`src/rtl/uart_pkg.sv`:
```
`default_nettype none
// ============================================================================
//  Module      : uart_pkg
//  Description : Shared types and helpers for the uart_rx_gen receiver:
//                FSM state encoding, parity-type constants and the per-bit
//                sample-point calculation derived from the prescale value.
//  Revision    : 1.0  initial release
// ============================================================================
package uart_pkg;

    typedef enum logic [2:0] {
        ST_IDLE   = 3'd0,
        ST_START  = 3'd1,
        ST_DATA   = 3'd2,
        ST_PARITY = 3'd3,
        ST_STOP1  = 3'd4,
        ST_STOP2  = 3'd5,
        ST_DONE   = 3'd6
    } rx_state_e;

    localparam logic PAR_EVEN = 1'b0;
    localparam logic PAR_ODD  = 1'b1;

    // Counter values of interest within one bit period.
    typedef struct packed {
        logic [15:0] s0;    // first majority sample
        logic [15:0] s1;    // second majority sample
        logic [15:0] s2;    // third majority sample
        logic [15:0] vld;   // voted bit presented to the FSM
        logic [15:0] last;  // final count of the bit period
    } sample_pts_t;

    function automatic sample_pts_t sample_points(input logic [15:0] prescale);
        sample_pts_t p;
        logic [15:0] half;
        half   = prescale >> 1;
        p.s0   = half - 16'd2;
        p.s1   = half - 16'd1;
        p.s2   = half;
        p.vld  = half + 16'd1;
        p.last = prescale - 16'd1;
        return p;
    endfunction

endpackage
`default_nettype wire

```
`src/rtl/uart_rx_gen_if.sv`:
```
`default_nettype none
// ============================================================================
//  Module      : uart_rx_gen_if
//  Description : Bundle of serial line, frame configuration and the
//                valid/ready output holding-register signals of uart_rx_gen.
//                master : receiver side (drives the received word and flags)
//                slave  : line driver / consumer side
//  Revision    : 1.0  initial release
// ============================================================================
interface uart_rx_gen_if #(
    parameter int DATA_WIDTH = 8,
    parameter int PRESCALE_W = 6
);
    logic                  rx_in;
    logic [PRESCALE_W-1:0] prescale;
    logic                  par_en;
    logic                  par_typ;
    logic                  stop2;
    logic                  rx_ready;
    logic                  data_valid;
    logic [DATA_WIDTH-1:0] p_data;
    logic                  par_err;
    logic                  stp_err;
    logic                  ovr_err;
    logic                  break_det;

    modport master (
        input  rx_in, prescale, par_en, par_typ, stop2, rx_ready,
        output data_valid, p_data, par_err, stp_err, ovr_err, break_det
    );

    modport slave (
        output rx_in, prescale, par_en, par_typ, stop2, rx_ready,
        input  data_valid, p_data, par_err, stp_err, ovr_err, break_det
    );
endinterface
`default_nettype wire

```
`src/rtl/uart_rx_sampler.sv`:
```
`default_nettype none
// ============================================================================
//  Module      : uart_rx_sampler
//  Description : Per-bit edge counter with 3-sample majority vote.
//  Ports       : clk_i, rst_ni     clock, async active-low reset
//                rx_s_i            synchronised serial line
//                clear_i           hold counter at 0 (receiver idle)
//                prescale_i        oversampling ratio for the current frame
//                bit_valid_o       one-cycle strobe, bit_o holds voted value
//                wrap_o            counter is at its last count of the bit
//  Revision    : 1.0  initial release
// ============================================================================
module uart_rx_sampler #(
    parameter int PRESCALE_W = 6
) (
    input  wire logic                  clk_i,
    input  wire logic                  rst_ni,
    input  wire logic                  rx_s_i,
    input  wire logic                  clear_i,
    input  wire logic [PRESCALE_W-1:0] prescale_i,
    output logic                       bit_valid_o,
    output logic                       bit_o,
    output logic                       wrap_o
);
    import uart_pkg::*;

    logic [PRESCALE_W-1:0] cnt_q, cnt_d;
    logic [2:0]            smp_q, smp_d;
    logic [15:0]           cnt_ext;
    sample_pts_t           pts;

    assign pts     = sample_points(16'(prescale_i));
    assign cnt_ext = 16'(cnt_q);
    assign wrap_o  = (cnt_ext == pts.last);

    always_comb begin
        cnt_d = cnt_q;
        smp_d = smp_q;
        if (clear_i) begin
            cnt_d = '0;
        end else if (wrap_o) begin
            cnt_d = '0;
        end else begin
            cnt_d = cnt_q + 1'b1;
        end
        if (cnt_ext == pts.s0) smp_d[0] = rx_s_i;
        if (cnt_ext == pts.s1) smp_d[1] = rx_s_i;
        if (cnt_ext == pts.s2) smp_d[2] = rx_s_i;
    end

    // All three samples are registered by the vld count, so the vote is a
    // pure function of stored samples.
    assign bit_valid_o = !clear_i && (cnt_ext == pts.vld);
    assign bit_o       = (smp_q[0] & smp_q[1]) | (smp_q[0] & smp_q[2]) | (smp_q[1] & smp_q[2]);

    always_ff @(posedge clk_i or negedge rst_ni) begin
        if (!rst_ni) begin
            cnt_q <= '0;
            smp_q <= 3'b111;
        end else begin
            cnt_q <= cnt_d;
            smp_q <= smp_d;
        end
    end

endmodule
`default_nettype wire

```
`src/rtl/uart_rx_gen.sv`:
```
`default_nettype none
// ============================================================================
//  Module      : uart_rx_gen
//  Description : Oversampling UART receiver with majority-vote bit recovery,
//                optional parity, 1/2 stop bits, break detection and a
//                valid/ready holding register with overrun reporting.
//  Ports       : clk_i   receiver (oversampling) clock
//                rst_ni  asynchronous active-low reset
//                bus     uart_rx_gen_if.master: rx_in, prescale, par_en,
//                        par_typ, stop2, rx_ready in; data_valid, p_data,
//                        par_err, stp_err, ovr_err, break_det out
//  Revision    : 1.0  initial release
// ============================================================================
module uart_rx_gen #(
    parameter int DATA_WIDTH = 8,
    parameter int PRESCALE_W = 6
) (
    input wire logic      clk_i,
    input wire logic      rst_ni,
    uart_rx_gen_if.master bus
);
    import uart_pkg::*;

    localparam int IDX_W = $clog2(DATA_WIDTH + 1);

    rx_state_e             state_q, state_d;
    logic [1:0]            sync_q;
    logic                  rx_prev_q;
    logic [PRESCALE_W-1:0] prescale_q, prescale_d;
    logic                  par_en_q, par_en_d, par_typ_q, par_typ_d, stop2_q, stop2_d;
    logic [DATA_WIDTH-1:0] shift_q, shift_d;
    logic [IDX_W-1:0]      idx_q, idx_d;
    logic                  fpar_q, fpar_d, fstp_q, fstp_d;   // flags of frame in flight
    logic                  nz_q, nz_d;                       // any data/parity bit was 1
    logic                  brk_q, brk_d;
    logic                  valid_q, valid_d;
    logic [DATA_WIDTH-1:0] data_q, data_d;
    logic                  par_err_q, par_err_d, stp_err_q, stp_err_d;
    logic                  ovr_q, ovr_d, brk_det_q, brk_det_d;

    logic rx_s, bit_valid, bit_v, wrap;

    assign rx_s = sync_q[1];

    uart_rx_sampler #(.PRESCALE_W(PRESCALE_W)) u_sampler (
        .clk_i       (clk_i),
        .rst_ni      (rst_ni),
        .rx_s_i      (rx_s),
        .clear_i     (state_q == ST_IDLE),
        .prescale_i  (prescale_q),
        .bit_valid_o (bit_valid),
        .bit_o       (bit_v),
        .wrap_o      (wrap)
    );

    always_comb begin
        state_d    = state_q;
        prescale_d = prescale_q;
        par_en_d   = par_en_q;
        par_typ_d  = par_typ_q;
        stop2_d    = stop2_q;
        shift_d    = shift_q;
        idx_d      = idx_q;
        fpar_d     = fpar_q;
        fstp_d     = fstp_q;
        nz_d       = nz_q;
        brk_d      = brk_q;
        valid_d    = valid_q;
        data_d     = data_q;
        par_err_d  = par_err_q;
        stp_err_d  = stp_err_q;
        ovr_d      = 1'b0;
        brk_det_d  = 1'b0;

        if (valid_q && bus.rx_ready) valid_d = 1'b0;

        case (state_q)
            ST_IDLE: begin
                // Edge-qualified start: after a break the line must return
                // high before a new start can be armed.
                if (rx_prev_q && !rx_s) begin
                    state_d    = ST_START;
                    prescale_d = bus.prescale;
                    par_en_d   = bus.par_en;
                    par_typ_d  = bus.par_typ;
                    stop2_d    = bus.stop2;
                    idx_d      = '0;
                    fpar_d     = 1'b0;
                    fstp_d     = 1'b0;
                    nz_d       = 1'b0;
                    brk_d      = 1'b0;
                end
            end
            ST_START: begin
                if (bit_valid && bit_v) state_d = ST_IDLE;
                else if (wrap)          state_d = ST_DATA;
            end
            ST_DATA: begin
                if (bit_valid) begin
                    shift_d = {bit_v, shift_q[DATA_WIDTH-1:1]};
                    idx_d   = idx_q + 1'b1;
                    nz_d    = nz_q | bit_v;
                end else if (wrap && (idx_q == IDX_W'(DATA_WIDTH))) begin
                    state_d = par_en_q ? ST_PARITY : ST_STOP1;
                end
            end
            ST_PARITY: begin
                if (bit_valid) begin
                    fpar_d = bit_v ^ (^shift_q) ^ (par_typ_q == PAR_ODD);
                    nz_d   = nz_q | bit_v;
                end else if (wrap) begin
                    state_d = ST_STOP1;
                end
            end
            ST_STOP1: begin
                // Leave right after the vote; the counter keeps running so a
                // second stop bit is sampled in the following period.
                if (bit_valid) begin
                    if (!bit_v) fstp_d = 1'b1;
                    if (!bit_v && !nz_q) begin
                        brk_d   = 1'b1;
                        state_d = ST_DONE;
                    end else begin
                        state_d = stop2_q ? ST_STOP2 : ST_DONE;
                    end
                end
            end
            ST_STOP2: begin
                if (bit_valid) begin
                    if (!bit_v) fstp_d = 1'b1;
                    state_d = ST_DONE;
                end
            end
            ST_DONE: begin
                state_d = ST_IDLE;
                if (brk_q) begin
                    brk_det_d = 1'b1;
                end else if (!valid_q || bus.rx_ready) begin
                    valid_d   = 1'b1;
                    data_d    = shift_q;
                    par_err_d = fpar_q;
                    stp_err_d = fstp_q;
                end else begin
                    ovr_d = 1'b1;
                end
            end
            default: state_d = ST_IDLE;
        endcase
    end

    always_ff @(posedge clk_i or negedge rst_ni) begin
        if (!rst_ni) begin
            state_q    <= ST_IDLE;
            sync_q     <= 2'b11;
            rx_prev_q  <= 1'b1;
            prescale_q <= '0;
            par_en_q   <= 1'b0;
            par_typ_q  <= PAR_EVEN;
            stop2_q    <= 1'b0;
            shift_q    <= '0;
            idx_q      <= '0;
            fpar_q     <= 1'b0;
            fstp_q     <= 1'b0;
            nz_q       <= 1'b0;
            brk_q      <= 1'b0;
            valid_q    <= 1'b0;
            data_q     <= '0;
            par_err_q  <= 1'b0;
            stp_err_q  <= 1'b0;
            ovr_q      <= 1'b0;
            brk_det_q  <= 1'b0;
        end else begin
            state_q    <= state_d;
            sync_q     <= {sync_q[0], bus.rx_in};
            rx_prev_q  <= rx_s;
            prescale_q <= prescale_d;
            par_en_q   <= par_en_d;
            par_typ_q  <= par_typ_d;
            stop2_q    <= stop2_d;
            shift_q    <= shift_d;
            idx_q      <= idx_d;
            fpar_q     <= fpar_d;
            fstp_q     <= fstp_d;
            nz_q       <= nz_d;
            brk_q      <= brk_d;
            valid_q    <= valid_d;
            data_q     <= data_d;
            par_err_q  <= par_err_d;
            stp_err_q  <= stp_err_d;
            ovr_q      <= ovr_d;
            brk_det_q  <= brk_det_d;
        end
    end

    assign bus.data_valid = valid_q;
    assign bus.p_data     = data_q;
    assign bus.par_err    = par_err_q;
    assign bus.stp_err    = stp_err_q;
    assign bus.ovr_err    = ovr_q;
    assign bus.break_det  = brk_det_q;

endmodule
`default_nettype wire
```
`src/flat_wrapper.sv`:
```
// flat-port wrapper written by rule: the top's interface ports become plain ports
module uart_rx_gen_flat import uart_pkg::*;
#(
    parameter int DATA_WIDTH = 8,
    parameter int PRESCALE_W = 6
)
  (clk_i, rst_ni, bus_rx_in, bus_prescale, bus_par_en, bus_par_typ, bus_stop2, bus_rx_ready, bus_data_valid, bus_p_data, bus_par_err, bus_stp_err, bus_ovr_err, bus_break_det);
  uart_rx_gen_if #(.DATA_WIDTH(DATA_WIDTH), .PRESCALE_W(PRESCALE_W)) bus_i ();
  input wire logic clk_i;
  input wire logic rst_ni;
  input wire logic [$bits(bus_i.rx_in)-1:0] bus_rx_in;
  input wire logic [$bits(bus_i.prescale)-1:0] bus_prescale;
  input wire logic [$bits(bus_i.par_en)-1:0] bus_par_en;
  input wire logic [$bits(bus_i.par_typ)-1:0] bus_par_typ;
  input wire logic [$bits(bus_i.stop2)-1:0] bus_stop2;
  input wire logic [$bits(bus_i.rx_ready)-1:0] bus_rx_ready;
  output wire logic [$bits(bus_i.data_valid)-1:0] bus_data_valid;
  output wire logic [$bits(bus_i.p_data)-1:0] bus_p_data;
  output wire logic [$bits(bus_i.par_err)-1:0] bus_par_err;
  output wire logic [$bits(bus_i.stp_err)-1:0] bus_stp_err;
  output wire logic [$bits(bus_i.ovr_err)-1:0] bus_ovr_err;
  output wire logic [$bits(bus_i.break_det)-1:0] bus_break_det;
  assign bus_i.rx_in = bus_rx_in;
  assign bus_i.prescale = bus_prescale;
  assign bus_i.par_en = bus_par_en;
  assign bus_i.par_typ = bus_par_typ;
  assign bus_i.stop2 = bus_stop2;
  assign bus_i.rx_ready = bus_rx_ready;
  assign bus_data_valid = bus_i.data_valid;
  assign bus_p_data = bus_i.p_data;
  assign bus_par_err = bus_i.par_err;
  assign bus_stp_err = bus_i.stp_err;
  assign bus_ovr_err = bus_i.ovr_err;
  assign bus_break_det = bus_i.break_det;
  uart_rx_gen #(.DATA_WIDTH(DATA_WIDTH), .PRESCALE_W(PRESCALE_W)) u_core (.clk_i(clk_i), .rst_ni(rst_ni), .bus(bus_i));
endmodule
```
`config.mk`:
```
export PLATFORM = asap7
export DESIGN_NAME = uart_rx_gen_flat
export DESIGN_NICKNAME = d
export VERILOG_FILES = /design/src/rtl/uart_pkg.sv /design/src/rtl/uart_rx_gen_if.sv /design/src/rtl/uart_rx_sampler.sv /design/src/rtl/uart_rx_gen.sv /design/src/flat_wrapper.sv
export SDC_FILE = /design/constraint.sdc
export NUM_CORES = 1
export LEC_CHECK = 0
export ABC_AREA = 1
export BUFFER_PORTS_ARGS = -buffer_cell BUFx3_ASAP7_75t_R
export CORE_MARGIN = 1
export CORE_UTILIZATION = 50
export CORNER = BC
export DETAILED_ROUTE_END_ITERATION = 12
export PLACE_DENSITY = 0.81
export SLEW_MARGIN = 15
export SYNTH_ARGS = -nofsm -noshare
export SYNTH_HDL_FRONTEND = slang
export SYNTH_HIERARCHICAL = 1
export SYNTH_MINIMUM_KEEP_SIZE = 0
export SYNTH_SLANG_ARGS = --single-unit
export TNS_END_PERCENT = 30
```
`constraint.sdc`:
```
# times in ps, capacitances in fF
create_clock -name clk_i -period 490 [get_ports clk_i]
set_clock_uncertainty 15 [all_clocks]
set_input_delay 73.5 -clock clk_i [delete_from_list [all_inputs] [get_ports clk_i]]
set_output_delay 73.5 -clock clk_i [all_outputs]
set_load 5 [all_outputs]
```
After elaboration in Yosys (flattened, before gate mapping)
Cells that the tools add are included.
- bitwise operators: 9
- eq/ne operators: 26
- mux-type cells: 38
- $add $sub $neg: 6
- reduce and logical (&&, ||, !) cells: 30
- operators with widths (kind ; count):
    $eq 6x16->1 ; 3
    $mux 3 ; 11
    $ne 2x1->1 const B ; 10
    $pmux 3 s6 ; 1
    $mux 1 ; 16
    $mux 6 ; 2
    $reduce_and 3->1 ; 4
    $reduce_bool 2->1 ; 5
    $eq 3x3->1 const B ; 3
    $mux 4 ; 2
    $pmux 1 s2 ; 4
    $pmux 4 s2 ; 1
    $reduce_and 4->1 ; 2
    $reduce_and 8->1 ; 1
    $reduce_xor 8->1 ; 1
    $sub 6x1->7 const B ; 1
    $add 5x1->6 const B ; 1
    $add 6x1->6 const B ; 1
    $eq 3x2->1 const B ; 2
    $eq 6x5->1 ; 1
    $eq 6x6->1 ; 1
    $logic_and 1x1->1 ; 6
    $ne 2x2->1 const B ; 3
    $sub 5x1->6 const B ; 1
    15 further kinds ; 26
- register bits after elaboration: 53
- output and inout port bits: 13
- bits of input ports: 13

Longest topological paths before layout
Gate-level depths: netlist of run 1.
- word-level depth: 8
- depth in mapped cells: 14
- mapped depth without buffers: 13

By module
The synthesis of run 1 kept the hierarchy.
- modules (own cells, without submodules) (module ; instances ; cells each ; area each (µm²) ; sequential area each (µm²)):
    uart_rx_gen ; 1 ; 222 ; 32.863 ; 16.680
    uart_rx_sampler ; 1 ; 173 ; 20.383 ; 3.412

Worst setup path before layout of run 1
No wires, ideal clock.
- path kind: register to register
- from: register u_core.state_q[1]
- to: register u_core.state_q[1]
- path slack: 196.0 ps
- library setup time: 14.9 ps
- cell stages (with the launch flop): 13
- required time: 460.1 ps
- buffers on the path: 2
- data arrival time: 264.0 ps
- path through: DFFASRHQNx1 AND3x2 BUFx6f INVx1 OA21x2 AND2x2 AND4x1 BUFx2 INVx1 NAND2x1 OA21x2 NAND3x1 NAND2x2
- word-level cells in the longest chain between the ends: 6
- elaborated cells on any way between the ends: 20
- ends and longest elaborated chain (what ; RTL line ; RTL):
    start: declaration ; uart_rx_gen.sv:26 ; rx_state_e state_q, state_d;
    start signal: assignment ; uart_rx_gen.sv:173 ; state_q <= state_d;
    $logic_not 3->1 * ; uart_rx_gen.sv:49 ; .clear_i (state_q == ST_IDLE),
    $logic_not 1->1 * ; uart_rx_sampler.sv:53 ; assign bit_valid_o = !clear_i && (cnt_ext == pts.vld);
    $logic_and 1x1->1 * ; uart_rx_sampler.sv:53 ;
    named net u_core.bit_valid ; uart_rx_gen.sv:41 ; logic rx_s, bit_valid, bit_v, wrap;
    $logic_and 1x1->1 ; uart_rx_gen.sv:95 ; if (bit_valid && bit_v) state_d = ST_IDLE;
    $ne 3x1->1 (no line) or $mux 3 (tied branches) ; -- ;
    $reduce_and 8->1 (no line) or $pmux 3 s6 (tied branches) ; -- ;
The timed path passes the listed nets; every way through them passes the cells marked *.
A chain may end at the register's enable or synchronous reset.

Worst setup path in the final report of run 1
- from: register u_core.state_q[0]
- to: register u_core.state_q[0]
The elaborated chain is that of the path after synthesis.

==> key figures, run 1 <==
STA
  • Post-route setup slack: 154 ps
  • Slew margin rel.: 61.1%
  • Setup TNS: 0 ps
  • Peak Freq: 2980 MHz
  • Minimum clock period after layout: 336 ps
  • RSZ-0062 raised after global routing: false
  • Final hold vios: 0
  • Slew @ Worst Pin: 124 ps
  • Final Max Slew Viols: 0
  • Setup Viol. Count Final: 0
  • Crit share post-route: 68.6%

CTS
  • Postcts setup bufs: 0
  • Clk Latency, worst-skew pair: 45 ps
  • Clk sinks: 53
  • Clock buffer count from CTS: 5
  • CTS tree: built
  • Worst-path clk slew: 39 ps
  • Htree depth: 2
  • Max clock buf depth: 2
  • Post-CTS sizing: 0
  • CTS Hold Bufs: 0
  • Root Buffer: BUFx2

Final layout
  • Final Util: 57.1%
  • Finished Layout Cells: 535
  • N_diodes: 0
  • Share of cells above drive strength 1: 22.1%
  • Fill count: 528
  • Finished Cell Area: 58.5 sq um
  • Synth-to-layout area growth: 9.94%
  • Layout net count: 473

GRT
  • Largest net degree at the start of global routing: 54
  • Vias in the first global route: 3129
  • First-pass GRT wire length: 1.42 mm
  • Grt ovf: 0
  • Tot GR Track Use: 7.00%

Floorplanning
  • Initial Util: 51.9%
  • Die X: 12.3 microns
  • # rows: 37
  • I/O pin total: 26
  • Die ar.: 152 sq um
  • Die height: 12.3 microns
  • CORE AREA: 102 sq um

Worst hold path
  • Hold Path Class: in2reg
  • Worst hold start: bus_rx_in

Detailed routing
  • DR WL M4: 72 microns
  • Post-Route WL: 823 microns
  • Via count: 3356
  • ANT nets after route: 0
  • WL/cell: 1.54 microns
  • TritonRoute pass-1 iters: 4
  • DRC: 0
  • DRT iter0 DRCs: 51
  • Via density per instance: 6.27
  • Wl on M2: 317 microns
  • M3 wire length: 416 microns

Worst setup path
  • Setup crit start: u_core/state_q[0]$_DFFE_PN0P_
  • Req. time, crit path: 510 ps
  • Critical path capture point type: register
  • Startpoint Class: register
  • Crit path kind: reg2reg
  • Reg-to-Reg Start: u_core/state_q[0]$_DFFE_PN0P_
  • Crit path DAT: 356 ps
  • Worst-path fanout max: 13

Placement
  • Detail Placement HPWL: 634 microns
  • Placed Area: 57.6 sq um
  • Gpl congestion: 0.543
  • IO Port Bufs: 25
  • Post-place setup slack: 160 ps
  • Placed cells: 527

Synthesis
  • Cell Area, Synth: 53.2 sq um
  • Area share of fa/ha/maj cells after synthesis: 0.246%
  • Post-synthesis xor/xnor area fraction: 6.35%
  • Synth Warn #: 34
  • Mapped Cells: 395
  • Distinct cells, synth: 38
  • Synth Register Bits: 53
  • Compound-Gate Fraction of Synth Area: 17.9%
  • Register area share after synthesis: 37.7%
  • Post-synthesis simple-gate area fraction: 27.7%
  • Largest family of logic cells by synthesized area: simple AND/OR/NAND/NOR gates
  • Syn Area/Cell: 0.135 sq um

Power
  • Psw: 546 uW
  • Switch share: 50.7%
  • Leakage: 29.1 nW
  • Sequential share of power: 24.2%
  • Clock Power Share: 7.4%
  • Cell Pwr Density: 18400 nW/um^2
  • Pint: 530 uW
  • Comb pwr share: 68.4%
  • Peak VDD IR: 5.08 mV

Job
  • Number of max-cap violations: 0

Run status
  • Status: completed
metal layers:
| layer | global-route usage (%) | vias up | part of all wire, % |
|---|---|---|---|
| M7 | 0 | - | 0 |
| M1 | - | 1317 | - |
| M4 | 1.64 | 14 | 8.7 |
| M5 | 1.42 | 0 | 1.9 |
| M6 | 0 | 0 | 0 |
| M3 | 14.2 | 153 | 51 |
| M2 | 17.0 | 1872 | 39 |
through the flow:
step / hold WS (ps) / power, mW
2_1_floorplan: 15.8 / 0.965
3_3_place_gp: 16.6 / 0.991
3_5_place_dp: 17.3 / 1.00
4_1_cts: 8.31 / 1.08
5_1_grt: 6.51 / 1.12
6_report: 8.77 / 1.08
sequential cells by signal (all words and copies together) (netlist names):
signal and count:
u_core/idx_q 4, u_core/nz_q 1, u_core/u_sampler/smp_q 3, u_core/bus.par_err 1
u_core/bus.p_data 8, u_core/bus.break_det 1, u_core/bus.data_valid 1, u_core/rx_prev_q 1
u_core/prescale_q 6, u_core/par_typ_q 1, u_core/stop2_q 1, u_core/fpar_q 1
u_core/bus.ovr_err 1, u_core/state_q 3, u_core/bus.stp_err 1, u_core/par_en_q 1
u_core/fstp_q 1, u_core/shift_q 8, u_core/sync_q 2, u_core/brk_q 1
u_core/u_sampler/cnt_q 6
cells in the mapped netlist:
master	number	area, sq um
OAI22x1	4	0.583
OR2x4	1	0.117
INVx4	3	0.262
AND4x1	5	0.510
INVx2	3	0.175
AND2x4	1	0.146
AO21x1	29	2.54
XNOR2x2	6	0.962
OA211x2	2	0.233
NAND2x1	45	3.94
XOR2x1	1	0.175
AO21x2	1	0.102
BUFx12f	1	0.262
NOR2x2	6	0.875
TIEHIx1	2	0.0875
BUFx6f	7	1.02
OR2x2	1	0.0875
NOR3x1	3	0.481
AOI211x1	2	0.350
NAND3x1	9	1.44
OA21x2	14	1.43
AND3x2	2	0.204
OR3x1	1	0.0875
BUFx4f	2	0.233
NOR3x2	1	0.292
NAND2x2	8	1.17
AND3x1	15	1.31
BUFx3	5	0.437
OAI21x1	17	1.98
AOI21x1	17	1.98
NOR2x1	42	3.67
AO32x1	3	0.350
DFFASRHQNx1	53	20.1
INVx1	60	2.62
BUFx2	3	0.219
MAJx2	1	0.131
XOR2x2	14	2.25
AND2x2	5	0.437
final timing paths:
path | end | slack, ps | cells after the start
min | u_core/sync_q[0]$_DFF_PN1_ | 9 | 1
max reg2reg | u_core/state_q[0]$_DFFE_PN0P_ | 154 | 11
min in group asynchronous | u_core/bus.p_data[1]$_DFFE_PN0P_ | 25 | 1
min reg2reg | u_core/sync_q[1]$_DFF_PN1_ | 17 | 1
max in group asynchronous | u_core/u_sampler/smp_q[0]$_DFFE_PN1P_ | 378 | 1
max | u_core/state_q[0]$_DFFE_PN0P_ | 154 | 11
critical path: stages, from the launching register on:
cell and delay [ps]:
DFFASRHQNx1 65, AND3x2 36, INVx1 29, OA21x2 20
AND2x2 14, AND4x1 47, AND3x1 27, AO21x1 18
NOR2x2 14, NAND2x2 14, NAND2x1 12, NAND2x2 8
layout make-up:
class	count	area (sq um)	area share, %
multi-input combinational	256	27.8	47.5
sequential	53	20.1	34.3
inverter	66	3.06	5.23
tie	53	2.32	3.96
timing repair buffer	25	2.19	3.74
tap	74	2.16	3.69
clock inverter	3	0.525	0.897
clock buffer	5	0.365	0.623
cells in the final DEF, fill, tap and decap left out, types with 2 or more instances in the layout:
cell,n
AND2x2,5
AND3x1,15
AND3x2,2
AND4x1,5
AO21x1,29
AO32x1,3
AOI211x1,2
AOI21x1,17
BUFx2,5
BUFx3,25
DFFASRHQNx1,53
INVx1,60
INVx2,3
INVx4,5
NAND2x1,45
NAND2x2,8
NAND3x1,9
NOR2x1,42
NOR2x2,6
NOR3x1,3
OA211x2,2
OA21x2,14
OAI21x1,17
OAI22x1,4
TIEHIx1,53
XNOR2x2,6
XOR2x2,14
kinds of logic (layout without fill, tap and decap cells):
| group | after synthesis | after routing |
|---|---|---|
| DFF | 53 | 53 |
| adders and majority gates | 1 | 1 |
| xor gates and xnor gates | 21 | 21 |
| other | 2 | 53 |
| buffers and inverters | 84 | 99 |
| AOI/OAI and AO/OA | 89 | 89 |
| and+or+nand+nor | 145 | 145 |
power by group through the flow:
| stage | registers [mW] | logic, mW | clock network (mW) |
|---|---|---|---|
| 6_report | 0.260 | 0.736 | 0.0795 |
| 3_5_place_dp | 0.265 | 0.736 | 0 |
| 3_3_place_gp | 0.264 | 0.727 | 0 |
| 2_1_floorplan | 0.247 | 0.718 | 0 |
| 5_1_grt | 0.264 | 0.769 | 0.0844 |
| 4_1_cts | 0.261 | 0.738 | 0.0801 |
(Power assumes the default switching activity.)
==> inputs of run 2 (changes only) <==
--- a/config.mk
+++ b/config.mk
@@ -5,7 +5,7 @@
 export SDC_FILE = /design/constraint.sdc
 export NUM_CORES = 1
 export LEC_CHECK = 0
-export ABC_AREA = 1
+export ABC_AREA = 0
 export BUFFER_PORTS_ARGS = -buffer_cell BUFx3_ASAP7_75t_R
 export CORE_MARGIN = 1
 export CORE_UTILIZATION = 50
==> constraint.sdc (replaced) <==
# times in ps, capacitances in fF
create_clock -name clk_i -period 340 [get_ports clk_i]
set_clock_uncertainty 15 [all_clocks]
set_input_delay 51 -clock clk_i [delete_from_list [all_inputs] [get_ports clk_i]]
set_output_delay 51 -clock clk_i [all_outputs]
set_load 5 [all_outputs]
==> key figures, run 2 <==
Synthesis
  • Compound-Gate Fraction of Synth Area: 19.1%
  • Synth Register Bits: 53
  • Synth Warn #: 34
  • Synth area leaders: DFFASRHQNx1 (43%), XNOR2x2 (4.4%), INVx1 (4.3%)
  • Post-synthesis simple-gate area fraction: 20.3%
  • Area share of fa/ha/maj cells after synthesis: 0.280%
  • Ys flop type: DFFASRHQNx1
  • Distinct cells, synth: 43
  • Post-synthesis xor/xnor area fraction: 7.89%
  • Syn Area/Cell: 0.145 sq um
  • Post-synth top cells: DFFASRHQNx1 (53), INVx1 (46), AND2x2 (22)
  • Register area share after synthesis: 42.8%
  • Most common cell in the netlist: DFFASRHQNx1
  • Mapped Cells: 324
  • Ys async rst share: 100%
  • Largest family of logic cells by synthesized area: simple AND/OR/NAND/NOR gates
  • Cell Area, Synth: 46.9 sq um
  • Yosys top cell by area: DFFASRHQNx1
  • Post-synth top area share: 42.8%

STA
  • Slew @ Worst Pin: 145 ps
  • Final hold vios: 3
  • Setup Viol. Count Final: 0
  • Final Max Slew Viols: 0
  • Minimum clock period after layout: 317 ps
  • Setup TNS: 0 ps
  • Peak Freq: 3160 MHz
  • Slew margin rel.: 54.8%
  • RSZ-0062 raised after global routing: false
  • Post-route setup slack: 23.4 ps
  • Min Hold Slack: -0.699 ps
  • Crit share post-route: 93.1%

Detailed routing
  • Via density per instance: 6.36
  • Post-Route WL: 734 microns
  • DRT iter0 DRCs: 58
  • DR WL M4: 68 microns
  • ANT nets after route: 0
  • DRC: 0
  • M3 wire length: 372 microns
  • Via count: 2996
  • TritonRoute pass-1 iters: 4
  • WL/cell: 1.56 microns
  • Wl on M2: 280 microns

GRT
  • Grt ovf: 0
  • Largest net degree at the start of global routing: 54
  • First-pass GRT wire length: 1.25 mm
  • Vias in the first global route: 2741
  • Tot GR Track Use: 6.91%

Power
  • Psw: 590 uW
  • Sequential share of power: 29.8%
  • Leakage: 26.4 nW
  • Clock Power Share: 7.8%
  • Comb pwr share: 62.4%
  • Tot Pwr: 1.43 mW
  • Peak VDD IR: 6.33 mV
  • Cell Pwr Density: 27200 nW/um^2
  • Switch share: 41.2%
  • Pint: 843 uW

CTS
  • CTS tree: built
  • Clk sinks: 53
  • CTS Hold Bufs: 4
  • Worst-path clk slew: 39 ps
  • Htree depth: 2
  • Root Buffer: BUFx2
  • Clock buffer count from CTS: 5
  • Post-CTS sizing: 0
  • Clk Latency, worst-skew pair: 46 ps
  • Postcts setup bufs: 0
  • Max clock buf depth: 2

Floorplanning
  • Initial Util: 51.7%
  • CORE AREA: 90.8 sq um
  • Die height: 11.7 microns
  • Die ar.: 137 sq um
  • I/O pin total: 26
  • Die X: 11.7 microns
  • # rows: 35

Final layout
  • Synth-to-layout area growth: 12.2%
  • Fill count: 465
  • N_diodes: 0
  • Share of cells above drive strength 1: 34.7%
  • Finished Cell Area: 52.6 sq um
  • Area occupied by multi-input gates: 22.3 sq um
  • Final Util: 58.0%
  • Layout net count: 413
  • Commonest cells after routing, fill and taps aside: DFFASRHQNx1 (53), TIEHIx1 (53), INVx1 (46), BUFx3 (31), AND2x2 (22)
  • Register area: 20.1 sq um
  • Finished Layout Cells: 471

Worst setup path
  • CP cell instances: INVx1 > INVx1 > OR3x1 > NAND2x1 > AND4x1 > OA211x2 > AO21x1 > AOI211x1 > AOI211x1 > AO21x1 > OA21x2
  • Startpoint Class: register
  • Register-to-Register Path Depth: 11
  • Req. time, crit path: 355 ps
  • Worst-path fanout max: 13
  • Crit path kind: reg2reg
  • RR Endpoint: u_core/state_q[1]$_DFFE_PN0P_
  • Reg-to-Reg Start: u_core/prescale_q[1]$_DFFE_PN0P_
  • Crit path DAT: 332 ps
  • Reg2Reg Setup Slack: 23 ps
  • Crit path largest cell delay: 45 ps
  • Critical path capture point type: register
  • CP max-delay cell: DFFASRHQNx1

Placement
  • Detail Placement HPWL: 551 microns
  • IO Port Bufs: 25
  • Gpl congestion: 0.562
  • Placed Area: 51.7 sq um
  • Post-place setup slack: 30.6 ps
  • Placed cells: 459

Job
  • Number of max-cap violations: 0

Run status
  • Failing checks: hold timing
  • Status: finished with violations

Worst hold path
  • Hold Path Class: in2async
-- run 2: power groups by stage --
stage	Clock [mW]	Combinational (mW)	Sequential (mW)
after floorplan	0	0.841	0.414
after global placement	0	0.881	0.433
after detailed placement	0	0.891	0.435
after CTS	0.113	0.894	0.428
after global routing	0.120	0.930	0.435
final	0.112	0.894	0.427
-- run 2: cells by family after synthesis --
| group | Yosys count |
|---|---|
| xor gates and xnor gates | 23 |
| adders and majority gates | 1 |
| other | 2 |
| and+or+nand+nor | 97 |
| buffers and inverters | 66 |
| DFF | 53 |
| AOI/OAI and AO/OA | 82 |
-- run 2: final cells by class --
| class | count | share of cell area [%] |
|---|---|---|
| clock inverter | 3 | 0.554 |
| timing repair buffer | 35 | 5.70 |
| tie | 53 | 4.40 |
| inverter | 49 | 4.24 |
| sequential | 53 | 38.2 |
| clock buffer | 5 | 0.692 |
| multi-input combinational | 203 | 42.4 |
| tap | 70 | 3.88 |
-- run 2: worst max-delay path, delay by kind of cell, from the launching register on --
| family | cells | cell delay (ps) |
|---|---|---|
| buffers and inverters | 2 | 62 |
| flip-flops | 1 | 45 |
| AND/OR/NAND/NOR | 3 | 59 |
| AO/OA/AOI/OAI | 6 | 120 |
-- run 2: worst max path at each step --
stage / cells after the start / startpoint / end / slack (ps)
after floorplan: 11 / u_core/prescale_q[2]$_DFFE_PN0P_ / u_core/state_q[0]$_DFFE_PN0P_ / 60
after global placement: 10 / u_core/prescale_q[1]$_DFFE_PN0P_ / u_core/idx_q[3]$_DFFE_PN0P_ / 37
after detailed placement: 10 / u_core/prescale_q[1]$_DFFE_PN0P_ / u_core/idx_q[3]$_DFFE_PN0P_ / 31
after CTS: 11 / u_core/prescale_q[1]$_DFFE_PN0P_ / u_core/state_q[1]$_DFFE_PN0P_ / 26
after global routing: 11 / u_core/prescale_q[1]$_DFFE_PN0P_ / u_core/state_q[1]$_DFFE_PN0P_ / 14
final: 11 / u_core/prescale_q[1]$_DFFE_PN0P_ / u_core/state_q[1]$_DFFE_PN0P_ / 23
-- run 2: routing by layer --
metal  vias to the layer above  share of wire [%]  GRT usage (%)
M6                           0                  0              0
M5                           0                1.6           1.34
M4                          14                9.3           2.18
M3                         157                 51           14.5
M7                           -                  0              0
M2                        1654                 38           15.7
M1                        1171                  -              -
==> inputs of run 3 (changes only) <==
--- a/config.mk
+++ b/config.mk
@@ -15,7 +15,5 @@
 export SLEW_MARGIN = 15
 export SYNTH_ARGS = -nofsm -noshare
 export SYNTH_HDL_FRONTEND = slang
-export SYNTH_HIERARCHICAL = 1
-export SYNTH_MINIMUM_KEEP_SIZE = 0
 export SYNTH_SLANG_ARGS = --single-unit
 export TNS_END_PERCENT = 30
==> key figures, run 3 <==
Detailed routing
  • Via density per instance: 6.43
  • ANT nets after route: 0
  • WL/cell: 1.59 microns
  • DR WL M4: 71 microns
  • Top Metal Used: M5
  • DRC: 0
  • Post-Route WL: 767 microns
  • TritonRoute pass-1 iters: 4
  • Wl on M2: 267 microns
  • M3 wire length: 409 microns
  • Via count: 3101
  • DRT iter0 DRCs: 94

Final layout
  • Share of cells above drive strength 1: 33.3%
  • Synth-to-layout area growth: 15.2%
  • Layout net count: 424
  • Commonest cells after routing, fill and taps aside: DFFASRHQNx1 (53), TIEHIx1 (53), INVx1 (41), BUFx3 (34), AO21x1 (26)
  • N_diodes: 0

Synthesis
  • Yosys top cell by area: DFFASRHQNx1
  • Ys flop type: DFFASRHQNx1
  • Mapped Cells: 334
  • Most common cell in the netlist: DFFASRHQNx1
  • Cell Area, Synth: 46.5 sq um
  • Synth area leaders: DFFASRHQNx1 (43%), XNOR2x2 (6.2%), OA21x2 (5.1%)
  • Post-synth top area share: 43.2%
  • Syn Area/Cell: 0.139 sq um
  • Ys async rst share: 100%
  • Synth Warn #: 1
  • Post-synth top cells: DFFASRHQNx1 (53), INVx1 (41), AO21x1 (26)
  • Distinct cells, synth: 29
  • Register area share after synthesis: 43.2%
  • Synth Register Bits: 53

CTS
  • Post-CTS sizing: 0
  • Clk sinks: 53
  • Htree depth: 2
  • Postcts setup bufs: 0
  • CTS tree: built
  • Root Buffer: BUFx2
  • Clock buffer count from CTS: 5
  • Worst-path clk slew: 41 ps
  • Clk Latency, worst-skew pair: 46 ps
  • Max clock buf depth: 2

GRT
  • Largest net degree at the start of global routing: 54
  • Tot GR Track Use: 7.18%
  • Grt ovf: 0
  • First-pass GRT wire length: 1.31 mm
  • Vias in the first global route: 3019

Worst setup path
  • Worst-path fanout max: 14
  • Req. time, crit path: 356 ps
  • Buf+Inv Stages, Crit Path: 2
  • Startpoint Class: register
  • Crit path kind: reg2reg
  • Critical path capture point type: register
  • Reg2Reg Setup Slack: 39 ps
  • Crit path largest cell delay: 72 ps
  • Register-to-Register Path Depth: 9
  • Crit path DAT: 317 ps
  • Crit path max-delay family: simple AND/OR/NAND/NOR gates
  • WP depth: 9
  • Reg-to-Reg Start: u_core.u_sampler.cnt_q[4]$_DFF_PN0_
  • CP max-delay cell: DFFASRHQNx1
  • RR Endpoint: u_core.idx_q[3]$_DFFE_PN0P_
  • CP cell instances: AND2x2 > OA211x2 > OR3x1 > OA211x2 > BUFx3 > NAND2x1 > BUFx3 > OR4x1 > AO32x1

STA
  • Post-route setup slack: 38.8 ps
  • Min Hold Slack: 2.02 ps
  • Setup Viol. Count Final: 0
  • Slew @ Worst Pin: 147 ps
  • Minimum clock period after layout: 301 ps
  • Final hold vios: 0
  • RSZ-0062 raised after global routing: false
  • Peak Freq: 3320 MHz
  • Crit share post-route: 88.6%
  • Slew margin rel.: 54.0%
  • Setup TNS: 0 ps
  • Final Max Slew Viols: 0

Floorplanning
  • Die height: 11.6 microns
  • Die X: 11.6 microns
  • Die ar.: 135 sq um
  • # rows: 35
  • Initial Util: 51.2%
  • CORE AREA: 90.8 sq um
  • I/O pin total: 26

Placement
  • IO Port Bufs: 25
  • Detail Placement HPWL: 570 microns
  • Gpl congestion: 0.585
  • Post-place setup slack: 49.8 ps

Power
  • Comb pwr share: 60.8%
  • Cell Pwr Density: 27700 nW/um^2
  • Peak VDD IR: 7.52 mV
  • Switch share: 40.0%
  • Psw: 594 uW
  • Clock Power Share: 8.1%
  • Pint: 889 uW
  • Leakage: 27.0 nW
  • Sequential share of power: 31.1%

Worst hold path
  • Hold Path Class: in2async

Job
  • Number of max-cap violations: 0

Run status
  • Status: completed
==> run 3: cell count changes after synthesis, sizes merged, moves of 4 or more <==
cell	previous run	this run
AND2	22	17
AND3	15	21
BUF	17	24
INV	49	41
NAND2	19	24
OA21	18	23
OA211	8	13
OAI21	7	3
XNOR2	14	18
==> run 3: worst max-delay path by stage <==
| stage | start | to | slack, ps |
|---|---|---|---|
| 2_1_floorplan | u_core.prescale_q[3]$_DFFE_PN0P_ | u_core.state_q[0]$_DFFE_PN0P_ | 39 |
| 3_3_place_gp | u_core.u_sampler.cnt_q[4]$_DFF_PN0_ | u_core.idx_q[3]$_DFFE_PN0P_ | 53 |
| 3_5_place_dp | u_core.u_sampler.cnt_q[4]$_DFF_PN0_ | u_core.idx_q[3]$_DFFE_PN0P_ | 50 |
| 4_1_cts | u_core.u_sampler.cnt_q[4]$_DFF_PN0_ | u_core.idx_q[3]$_DFFE_PN0P_ | 40 |
| 5_1_grt | u_core.u_sampler.cnt_q[4]$_DFF_PN0_ | u_core.idx_q[3]$_DFFE_PN0P_ | 35 |
| 6_report | u_core.u_sampler.cnt_q[4]$_DFF_PN0_ | u_core.idx_q[3]$_DFFE_PN0P_ | 39 |
==> run 3: timing repair <==
action                     in CTS  in global routing
hold endpoints to repair        6                  1
hold buffers                    7                  1
setup endpoints to repair       0                  0
==> run 3: cell families after synthesis <==
kind of cell | share of synthesized area (%)
compound gates | 18.6
fa+ha+maj | 0.282
other cells | 0.0941
buf+inv | 8.10
flops | 43.2
xor+xnor | 8.97
simple gates | 20.7
==> run 3: worst register-to-register path, stage by stage, from the launching register on <==
cell	delay [ps]
DFFASRHQNx1	72
AND2x2	28
OA211x2	22
OR3x1	21
OA211x2	30
BUFx3	24
NAND2x1	15
BUFx3	26
OR4x1	17
AO32x1	17
==> run 3: area by class of cell <==
class	instances	area [sq um]
inverter	41	1.79
timing repair buffer	42	3.56
tap	70	2.04
fill	480	37.3
clock buffer	5	0.365
tie	53	2.32
multi-input combinational	215	22.6
sequential	53	20.1
clock inverter	3	0.773
==> run 3: power by group through the flow <==
stage          Clock [mW]  Combinational (mW)  Sequential (mW)
3_3_place_gp            0               0.888            0.465
6_report            0.120               0.902            0.461
5_1_grt             0.127               0.937            0.468
3_5_place_dp            0               0.898            0.468
4_1_cts             0.121               0.902            0.461
2_1_floorplan           0               0.847            0.425
==> run 3: through the flow <==
step,cells,power [mW],util (%),instance area (sq um)
global route,482,1.53,58.9,53.5
global placement,466,1.35,57.0,51.8
CTS,481,1.48,58.8,53.4
finish,482,1.48,58.9,53.5
floorplan,386,1.27,-,48.7
detailed placement,466,1.37,57.0,51.8
==> run 3: per-layer routing <==
metal	global-route usage [%]	up-vias
M2	14.8	1708
M1	-	1209
M6	0	0
M5	1.74	0
M3	16.3	166
M4	1.86	18
M7	0	-
